[config.mk]
export PLATFORM = ihp-sg13g2
export DESIGN_NAME = edge_pulse_gen_flat
export DESIGN_NICKNAME = d
export VERILOG_FILES = /design/src/rtl/edge_pulse_gen_if.sv /design/src/rtl/edge_pulse_gen.sv /design/src/flat_wrapper.sv
export SDC_FILE = /design/constraint.sdc
export NUM_CORES = 1
export LEC_CHECK = 0
export BUFFER_PORTS_ARGS = -buffer_cell sg13g2_buf_2
export CAP_MARGIN = 20
export CORE_UTILIZATION = 30
export CTS_CLUSTER_DIAMETER = 40
export DETAILED_ROUTE_END_ITERATION = 8
export GPL_TIMING_DRIVEN = 0
export HOLD_SLACK_MARGIN = 0.05
export SYNTH_ARGS = -nofsm -noshare
export SYNTH_HDL_FRONTEND = slang
export SYNTH_SLANG_ARGS = --single-unit
[constraint.sdc]
create_clock -name clk -period 1.5 [get_ports clk]
set_clock_uncertainty 0.15 [all_clocks]
set_input_delay 0.15 -clock clk [delete_from_list [all_inputs] [get_ports clk]]
set_output_delay 0.15 -clock clk [all_outputs]
set_load 0.01 [all_outputs]
[src/rtl/edge_pulse_gen_if.sv]
`default_nettype none
// +----------------------------------------------------------------------+
// | edge_pulse_gen_if : channel bus for edge_pulse_gen                   |
// | Rev 1.0                                                              |
// +----------------------------------------------------------------------+
interface edge_pulse_gen_if #(
  parameter int N = 4
);
  logic [N-1:0] sig;
  logic [1:0]   mode;
  logic [N-1:0] clr;
  logic [N-1:0] pulse;
  logic [N-1:0] stable;
  logic [N-1:0] pending;

  modport master (output sig, mode, clr, input pulse, stable, pending);
  modport slave  (input sig, mode, clr, output pulse, stable, pending);
endinterface
`default_nettype wire

[src/rtl/edge_pulse_gen.sv]
`default_nettype none
// +----------------------------------------------------------------------+
// | edge_pulse_gen : per-channel sync, debounce, edge detect, pulse out  |
// | Rev 1.0                                                              |
// +----------------------------------------------------------------------+
module edge_pulse_gen #(
  parameter int N               = 4,
  parameter int SYNC_STAGES     = 2,
  parameter int DEBOUNCE_CYCLES = 1,
  parameter int PULSE_LEN       = 1
) (
  input  logic             clk,
  input  logic             reset,
  edge_pulse_gen_if.slave  bus
);

  localparam int DW = $clog2(DEBOUNCE_CYCLES + 1);
  localparam int PW = $clog2(PULSE_LEN + 1);

  localparam logic [DW-1:0] C_DB_LAST    = DW'(DEBOUNCE_CYCLES - 1);
  localparam logic [DW-1:0] C_DB_ONE     = DW'(1);
  localparam logic [PW-1:0] C_PULSE_LOAD = PW'(PULSE_LEN);
  localparam logic [PW-1:0] C_PULSE_ONE  = PW'(1);

  localparam logic [1:0] C_MODE_RISE = 2'b00;
  localparam logic [1:0] C_MODE_FALL = 2'b01;
  localparam logic [1:0] C_MODE_BOTH = 2'b10;

  logic         w_rise_en;
  logic         w_fall_en;
  logic [N-1:0] w_pulse;
  logic [N-1:0] w_stable;
  logic [N-1:0] w_pending;

  assign w_rise_en = (bus.mode == C_MODE_RISE) || (bus.mode == C_MODE_BOTH);
  assign w_fall_en = (bus.mode == C_MODE_FALL) || (bus.mode == C_MODE_BOTH);

  genvar i;
  for (i = 0; i < N; i++) begin : g_ch
    logic [SYNC_STAGES-1:0] sync_q;
    logic                   stable_q;
    logic                   stable_d;
    logic [DW-1:0]          db_cnt_q;
    logic [DW-1:0]          db_cnt_d;
    logic [PW-1:0]          p_cnt_q;
    logic [PW-1:0]          p_cnt_d;
    logic                   pulse_q;
    logic                   pending_q;
    logic                   pending_d;
    logic                   w_s;
    logic                   w_change;
    logic                   w_event;

    assign w_s = sync_q[SYNC_STAGES-1];

    // Any agreeing cycle discards the partial count, so short glitches vanish.
    always_comb begin
      stable_d = stable_q;
      db_cnt_d = db_cnt_q;
      w_change = 1'b0;
      if (w_s == stable_q) begin
        db_cnt_d = '0;
      end else if (db_cnt_q == C_DB_LAST) begin
        stable_d = w_s;
        db_cnt_d = '0;
        w_change = 1'b1;
      end else begin
        db_cnt_d = db_cnt_q + C_DB_ONE;
      end
    end

    assign w_event = w_change & (w_s ? w_rise_en : w_fall_en);

    // An event during an active pulse reloads the count, stretching it gap-free.
    always_comb begin
      p_cnt_d = p_cnt_q;
      if (w_event) begin
        p_cnt_d = C_PULSE_LOAD;
      end else if (p_cnt_q != '0) begin
        p_cnt_d = p_cnt_q - C_PULSE_ONE;
      end
    end

    assign pending_d = w_event | (pending_q & ~bus.clr[i]);

    always_ff @(posedge clk) begin
      if (reset) begin
        sync_q    <= '0;
        stable_q  <= 1'b0;
        db_cnt_q  <= '0;
        p_cnt_q   <= '0;
        pulse_q   <= 1'b0;
        pending_q <= 1'b0;
      end else begin
        sync_q    <= {sync_q[SYNC_STAGES-2:0], bus.sig[i]};
        stable_q  <= stable_d;
        db_cnt_q  <= db_cnt_d;
        p_cnt_q   <= p_cnt_d;
        pulse_q   <= (p_cnt_d != '0);
        pending_q <= pending_d;
      end
    end

    assign w_pulse[i]   = pulse_q;
    assign w_stable[i]  = stable_q;
    assign w_pending[i] = pending_q;
  end

  assign bus.pulse   = w_pulse;
  assign bus.stable  = w_stable;
  assign bus.pending = w_pending;

endmodule
`default_nettype wire

[src/flat_wrapper.sv]
// flat-port wrapper written by rule: the top's interface ports become plain ports
module edge_pulse_gen_flat 
#(
  parameter int N               = 4,
  parameter int SYNC_STAGES     = 2,
  parameter int DEBOUNCE_CYCLES = 1,
  parameter int PULSE_LEN       = 1
)
  (clk, reset, bus_sig, bus_mode, bus_clr, bus_pulse, bus_stable, bus_pending);
  edge_pulse_gen_if #(.N(N)) bus_i ();
  input  logic clk;
  input  logic reset;
  input wire logic [$bits(bus_i.sig)-1:0] bus_sig;
  input wire logic [$bits(bus_i.mode)-1:0] bus_mode;
  input wire logic [$bits(bus_i.clr)-1:0] bus_clr;
  output wire logic [$bits(bus_i.pulse)-1:0] bus_pulse;
  output wire logic [$bits(bus_i.stable)-1:0] bus_stable;
  output wire logic [$bits(bus_i.pending)-1:0] bus_pending;
  assign bus_i.sig = bus_sig;
  assign bus_i.mode = bus_mode;
  assign bus_i.clr = bus_clr;
  assign bus_pulse = bus_i.pulse;
  assign bus_stable = bus_i.stable;
  assign bus_pending = bus_i.pending;
  edge_pulse_gen #(.N(N), .SYNC_STAGES(SYNC_STAGES), .DEBOUNCE_CYCLES(DEBOUNCE_CYCLES), .PULSE_LEN(PULSE_LEN)) u_core (.clk(clk), .reset(reset), .bus(bus_i));
endmodule
* After elaboration in Yosys (flattened, before gate mapping) *
Index checks and enable logic that the tools add are counted.

word-level totals
  register bits after elaboration = 24
  bits of input ports = 12
  output and inout port bits = 12

cells by class
  $add $sub $neg = 8
  equality and inequality tests = 6
  muxes and demuxes = 20
  bitwise logic cells = 24
  reductions and logical operators = 11

operators with widths
  cell                 count
  $mux 1               20
  $not 1->1            12
  $reduce_or 3->1      4
  $and 1x1->1          8
  $reduce_and 2->1     4
  $add 1x1->1 const B  4
  $eq 1x1->1           4
  $or 1x1->1           4
  $sub 1x1->1 const B  4
  $eq 2x1->1 const B   1
  $eq 2x2->1 const B   1
  $logic_not 2->1      1
  $logic_or 1x1->1     2

* Logic depth before layout (Yosys ltp) *
Gate-level depths: netlist (run 1).

  depth after elaboration = 5
  mapped depth = 3
  mapped depth without buffers = 3

* Least setup slack after synthesis (run 1) *
OpenSTA, ideal clock, no wires.

  kind = input to register
  from = input port bus_mode[1]
  to = register u_core.g_ch[1].pending_q
  setup time = 0.128 ns
  arrival = 0.461 ns
  data required time = 1.222 ns
  path slack = 0.761 ns
  cell stages on the path = 3
  buffers on the path = 0
  path through = xor2_1 a22oi_1 o21ai_1

between the ends
  longest elaborated chain between the ends = 5
  elaborated cells between the ends (all ways) = 8
  those cells by class = eq/ne (2); mux (1); bitwise (2); reduce/logical (3)

RTL lines
  element                                   line                                        text
  from (decl)                               flat_wrapper.sv:14                          input wire logic [$bits(bus_i.mode)-1:0] bus_mode;
  $eq 2x1->1, or another cell as far along  edge_pulse_gen.sv:36                        assign w_fall_en = (bus.mode == C_MODE_FALL) || (bus.mode == C_MODE_BOTH);
  $logic_or 1x1->1 (on tied branches)       edge_pulse_gen.sv:36, edge_pulse_gen.sv:35
  $mux 1 (*)                                edge_pulse_gen.sv:72                        assign w_event = w_change & (w_s ? w_rise_en : w_fall_en);
  $and 1x1->1 (*)                           edge_pulse_gen.sv:72
  $or 1x1->1 (*)                            edge_pulse_gen.sv:84                        assign pending_d = w_event | (pending_q & ~bus.clr[i]);
  to (signal assigned)                      edge_pulse_gen.sv:100                       pending_q <= pending_d;
  to (decl)                                 edge_pulse_gen.sv:48                        logic pending_q;

Mark *: on every way between the ends. The rest lies on a longest branch, timed or not.
A chain may end at the register's enable or synchronous reset.

* Worst setup path after layout (run 1) *
  from = input port reset
  to = register u_core.g_ch[1].stable_q

RTL lines
  element               line                  text
  from (decl)           flat_wrapper.sv:12    input logic reset;
  to (signal assigned)  edge_pulse_gen.sv:96  stable_q <= stable_d;
  to (decl)             edge_pulse_gen.sv:41  logic stable_q;

No word-level cell between the ends.

==> results of run 1 <==
==> layout by cell type (no fill, tap or decap), types with 5 or more instances in the layout <==
cell type	n
nor2b_1	16
tiehi	24
buf_2	25
dfrbpq_1	24
dlygate4sd3_1	9
inv_1	5
buf_1	14
buf_4	5
==> sequential cells by signal, summed over array words and instances, names as in the netlist <==
name	count
u_core.g_ch.db_cnt_q	4
u_core.g_ch.pending_q	4
u_core.g_ch.stable_q	4
u_core.g_ch.p_cnt_q	4
u_core.g_ch.sync_q	8
==> metal layers <==
metal / wire length [um] / part of all wire (%) / vias to the layer above / global-route usage (%)
Metal5: 0 / 0 / - / 0
Metal4: 0 / 0 / 0 / 0
Metal3: 1137 / 42 / 0 / 4.961
Metal2: 1594 / 58 / 277 / 8.549
Metal1: - / - / 412 / -
==> cell type report <==
cell class / count / share of cell area, %
clock buffers: 5 / 3.010
inverters: 5 / 1.129
multi-input cells: 49 / 18.96
plain buffers: 14 / 4.364
flip-flops and latches: 24 / 48.76
repair buffers: 34 / 15.35
tie cells: 28 / 8.427
==> cell families (layout without fill, tap and decap cells) <==
kind of cell | count (synthesis) | count (layout) | share of synthesized area (%)
other | 2 | 28 | 0.8156
flip-flops | 24 | 24 | 66.06
XOR/XNOR | 1 | 1 | 0.8156
buffers and inverters | 19 | 58 | 7.442
AND/OR/NAND/NOR | 36 | 36 | 18.35
AO/OA/AOI/OAI | 12 | 12 | 6.516
==> metrics by stage <==
stage / hold slack (ns) / power (mW)
4_1_cts: 0.1115 / 1.223
2_1_floorplan: 0.09013 / 0.9338
5_1_grt: 0.1217 / 1.254
3_5_place_dp: 0.1017 / 0.9569
3_3_place_gp: 0.09788 / 0.9528
6_report: 0.1089 / 1.216
==> repair_timing <==
item	in CTS	in global routing
hold buffers	9	0
setup buffers	0	0
gates resized for setup	0	0
endpoints found under the hold margin	10	0
==> worst paths after layout <==
path	from	end	slack, ns
setup / recovery	reset	u_core.g_ch[1].stable_q$_SDFFE_PP0P_	0.25
hold / removal	u_core.g_ch[3].sync_q[0]$_SDFF_PP0_	u_core.g_ch[3].sync_q[1]$_SDFF_PP0_	0.11
setup reg to reg	u_core.g_ch[3].sync_q[1]$_SDFF_PP0_	u_core.g_ch[3].pending_q$_SDFF_PP0_	0.69
hold reg to reg	u_core.g_ch[3].sync_q[0]$_SDFF_PP0_	u_core.g_ch[3].sync_q[1]$_SDFF_PP0_	0.11
==> worst max-delay path: stages <==
cell and delay, ns:
dlygate4sd3_1 0.36, buf_2 0.08, buf_2 0.08, buf_1 0.14
buf_2 0.12, buf_1 0.14, a21oi_1 0.09
==> report_power, final <==
group	internal (mW)	switching (mW)
Clock	0.123	0.132
Sequential	0.882	0.00663
Combinational	0.0420	0.0297
==> flow_summary.json, run 1 <==
{
  "status": "completed",
  "yosysMostFrequentCell": "dfrbpq_1",
  "crit_required_ns": 1.41,
  "grt_use_total_pct": 3.264,
  "fin_ws_ns": 0.2497,
  "ys_warn_count": 1,
  "grt_pass1_vias": 716,
  "tapCellCount": 0,
  "dp.cells": 145,
  "cts-root-buf": "buf_4",
  "drive_above_1_share_pct": 18.87,
  "fp.dieH_um": 112.0,
  "worst_pin_slew_ns": 0.1933,
  "dr_total_vias": 689,
  "timing_hold_violations_final": 0,
  "max_slew_margin_pct": 92.29,
  "dr.pass1.iters": 3,
  "drt_iter0_markers": 29,
  "fmax_ghz": 0.7998,
  "diodes": 0,
  "worstHoldPathCells": 1,
  "ys_ff_latch": 24,
  "cts-buffers-inserted": 5,
  "synth-main-ff-cell": "dfrbpq_1",
  "post-route-min-period_ns": 1.250,
  "postSynthAreaPerCell_sq_um": 18.94,
  "placed_area_sq_um": 2192,
  "finalMaxSlewViolations": 0,
  "clockBufferDepth": 2,
  "cts_tree": "built",
  "hold_path_class": "reg -> reg",
  "yosysTopAreaCellShare_pct": 66.06,
  "setup_viol": 0,
  "syn_area_sq_um": 1780,
  "startpoint_type": "input pin",
  "fin_cells": 159,
  "ys_top_cells_by_area": "dfrbpq_1 (66%), nor2b_1 (8.2%), buf_1 (4.9%)",
  "reg2reg_depth": 3,
  "rsz0062_at_grt": "false",
  "io_pins": 24,
  "power.density_nw_per_um2": 504.3,
  "critPathCaptureType": "flip-flop",
  "htree_num_levels": 2,
  "ant_nets": 0,
  "start_util_pct": 30.85,
  "ys_types": 16,
  "fin_util_pct": 41.79,
  "syn-instance-count": 94,
  "finalWeightedCongestion": 0.4716,
  "wire_per_inst_um": 17.18,
  "drv_fanout": 0,
  "fill_cells": 367,
  "maxCapViolCount": 0,
  "ys_seq_area_share_pct": 66.06,
  "grt_max_degree": 9,
  "leakagePower_nw": 219.6,
  "vias_per_cell": 4.333,
  "synthTopCellsByCount": "dfrbpq_1 (24), nor2b_1 (16), buf_1 (12)",
  "cts.sinks": 24,
  "std_cell_rows": 20,
  "worstPathArrival_ns": 1.16,
  "finalNetCount": 173,
  "antenna_found_initial": 0,
  "dp_slack_ns": 0.3865,
  "die_w_um": 112.0,
  "synth_area_leader_cell": "dfrbpq_1",
  "area_growth_pct": 35.47,
  "totalWireLength_um": 2731,
  "multi_input_area_sq_um": 457.2,
  "overflow": 0,
  "numPortBuffers": 23,
  "ir_drop_mv": 3.254,
  "insertion_delay_ns": 0.19,
  "grt_pass1_wl_um": 4356,
  "dp_hpwl_um": 2108,
  "seq_area_sq_um": 1176,
  "tns_ns": 0,
  "dieArea_sq_um": 12550,
  "crit_fanout": 8,
  "fin_crit_sh_pct": 83.35,
  "route.detailed.drc": 0,
  "clk_pin_slew_ns": 0.05,
  "worstSetupPathType": "in -> reg",
  "final_cell_area_sq_um": 2411,
  "core_sq_um": 5770
}
Power figures use the tool's default switching activity.
==> run 2: changes to the inputs <==
==> constraint.sdc (replaced) <==
create_clock -name clk -period 1.3 [get_ports clk]
set_clock_uncertainty 0.15 [all_clocks]
set_input_delay 0.13 -clock clk [delete_from_list [all_inputs] [get_ports clk]]
set_output_delay 0.13 -clock clk [all_outputs]
set_load 0.01 [all_outputs]
==> flow_summary.json, run 2 (synthesis results as in run 1) <==
{
  "grt_use_total_pct": 3.264,
  "drive_above_1_share_pct": 19.50,
  "fin_ws_ns": 0.1197,
  "ant_nets": 0,
  "critPathCaptureType": "flip-flop",
  "path_buf_inv": 6,
  "cts-buffers-inserted": 5,
  "hp-start": "u_core.g_ch[3].sync_q[0]$_SDFF_PP0_",
  "r2r-end": "u_core.g_ch[3].pending_q$_SDFF_PP0_",
  "grt_pass1_wl_um": 4356,
  "route.detailed.drc": 0,
  "drv_fanout": 0,
  "worstPathCellList": "dlygate4sd3_1, buf_2, buf_2, buf_2, buf_2, buf_1, a21oi_1",
  "htree_num_levels": 2,
  "std_cell_rows": 20,
  "grt_max_degree": 9,
  "largest_reg_flops": 8,
  "diodes": 0,
  "fill_cells": 368,
  "dr_total_vias": 695,
  "startpoint_type": "input pin",
  "final_cell_mix": "buf_2 (26), dfrbpq_1 (24), tiehi (24)",
  "tapCellCount": 0,
  "io_pins": 24,
  "dp_hpwl_um": 2108,
  "fmax_ghz": 0.8472,
  "crit_fanout": 8,
  "antenna_found_initial": 0,
  "vias_per_cell": 4.371,
  "totalWireLength_um": 2702,
  "rsz0062_at_grt": "false",
  "rrSetupSlack_ns": 0.49,
  "clk_pin_slew_ns": 0.05,
  "critical-path-max-stage-delay_ns": 0.36,
  "fp.dieH_um": 112.0,
  "cts_tree": "built",
  "worst_pin_slew_ns": 0.1929,
  "area_growth_pct": 35.58,
  "cp_slowest_cell": "dlygate4sd3_1",
  "final_cell_area_sq_um": 2413,
  "insertion_delay_ns": 0.19,
  "cp_common_cell": "buf_2",
  "timing_hold_violations_final": 0,
  "power.density_nw_per_um2": 581.4,
  "dieArea_sq_um": 12550,
  "wl_metal2_um": 1571,
  "maxCapViolCount": 0,
  "cts_setup_buffers": 0,
  "timing.rr.start": "u_core.g_ch[3].sync_q[1]$_SDFF_PP0_",
  "cts-root-buf": "buf_4",
  "grt_pass1_vias": 716,
  "tns_ns": 0,
  "ir_drop_mv": 3.766,
  "die_w_um": 112.0,
  "post-route-min-period_ns": 1.180,
  "core_sq_um": 5770,
  "wl_metal4_um": 14,
  "placed_area_sq_um": 2192,
  "finalNetCount": 173,
  "fin_crit_sh_pct": 90.80,
  "final_common_cell": "buf_2",
  "cp-startpoint": "reset",
  "cp_top_family": "buffers and inverters",
  "crit_path_end": "u_core.g_ch[1].stable_q$_SDFFE_PP0P_",
  "cp.depth": 7,
  "max_slew_margin_pct": 92.31,
  "setup_viol": 0,
  "leakagePower_nw": 219.3,
  "finalMaxSlewViolations": 0,
  "reg2reg_depth": 3,
  "finalWeightedCongestion": 0.4716,
  "crit_required_ns": 1.21,
  "wire_per_inst_um": 16.99,
  "numPortBuffers": 23,
  "hold_path_class": "reg -> reg",
  "worstPathArrival_ns": 1.09,
  "dp_slack_ns": 0.2065,
  "worstSetupPathType": "in -> reg",
  "overflow": 0,
  "drt_iter0_markers": 41,
  "clockBufferDepth": 2,
  "start_util_pct": 30.85,
  "status": "completed",
  "cts.sinks": 24,
  "top_register": "u_core.g_ch.sync_q",
  "dr_wl_metal3_um": 1116,
  "dr.pass1.iters": 3
}
==> run 2: area by class of cell <==
| class | instances | area, sq um | share of cell area (%) |
|---|---|---|---|
| buffer | 14 | 105.2 | 4.361 |
| clock buffer | 5 | 72.58 | 3.008 |
| timing repair buffer | 34 | 372.0 | 15.41 |
| multi-input combinational | 49 | 457.2 | 18.95 |
| inverter | 5 | 27.22 | 1.128 |
| tie | 28 | 203.2 | 8.421 |
| sequential | 24 | 1176 | 48.72 |
==> run 2: stage by stage <==
stage          hold slack (ns)  std cells  util [%]  power [mW]
2_1_floorplan          0.07013        120         -       1.077
6_report                0.1083        159     41.82       1.403
3_3_place_gp           0.09788        143     37.74       1.099
3_5_place_dp            0.1017        145     37.99       1.104
4_1_cts                 0.1115        159     41.79       1.411
5_1_grt                 0.1217        159     41.82       1.447
==> run 2: how the worst min path moves through the flow <==
stage | slack, ns | depth (start not counted) | end
2_1_floorplan | 0.07 | 1 | u_core.g_ch[0].sync_q[0]$_SDFF_PP0_
3_3_place_gp | 0.1 | 1 | u_core.g_ch[1].sync_q[1]$_SDFF_PP0_
3_5_place_dp | 0.10 | 1 | u_core.g_ch[2].sync_q[1]$_SDFF_PP0_
4_1_cts | 0.11 | 1 | u_core.g_ch[2].sync_q[1]$_SDFF_PP0_
5_1_grt | 0.12 | 1 | u_core.g_ch[0].sync_q[1]$_SDFF_PP0_
6_report | 0.11 | 1 | u_core.g_ch[3].sync_q[1]$_SDFF_PP0_
==> run 2: report_power, final <==
part	internal [mW]	switching [mW]	total, mW
clock network	0.142	0.152	0.294
registers	1.02	0.00750	1.03
logic	0.0488	0.0343	0.0830
==> run 2: repair_timing <==
item / in CTS / in global routing
hold buffers: 9 / 0
setup endpoints to repair: 0 / 8
gates resized for setup: 0 / 1
hold endpoints to repair: 10 / 0
==> run 2: per-layer routing <==
layer / global-route usage, % / vias up / share of wire, %
Metal1: - / 413 / -
Metal2: 8.549 / 278 / 58
Metal3: 4.961 / 4 / 41
Metal4: 0 / 0 / 0.52
Metal5: 0 / - / 0
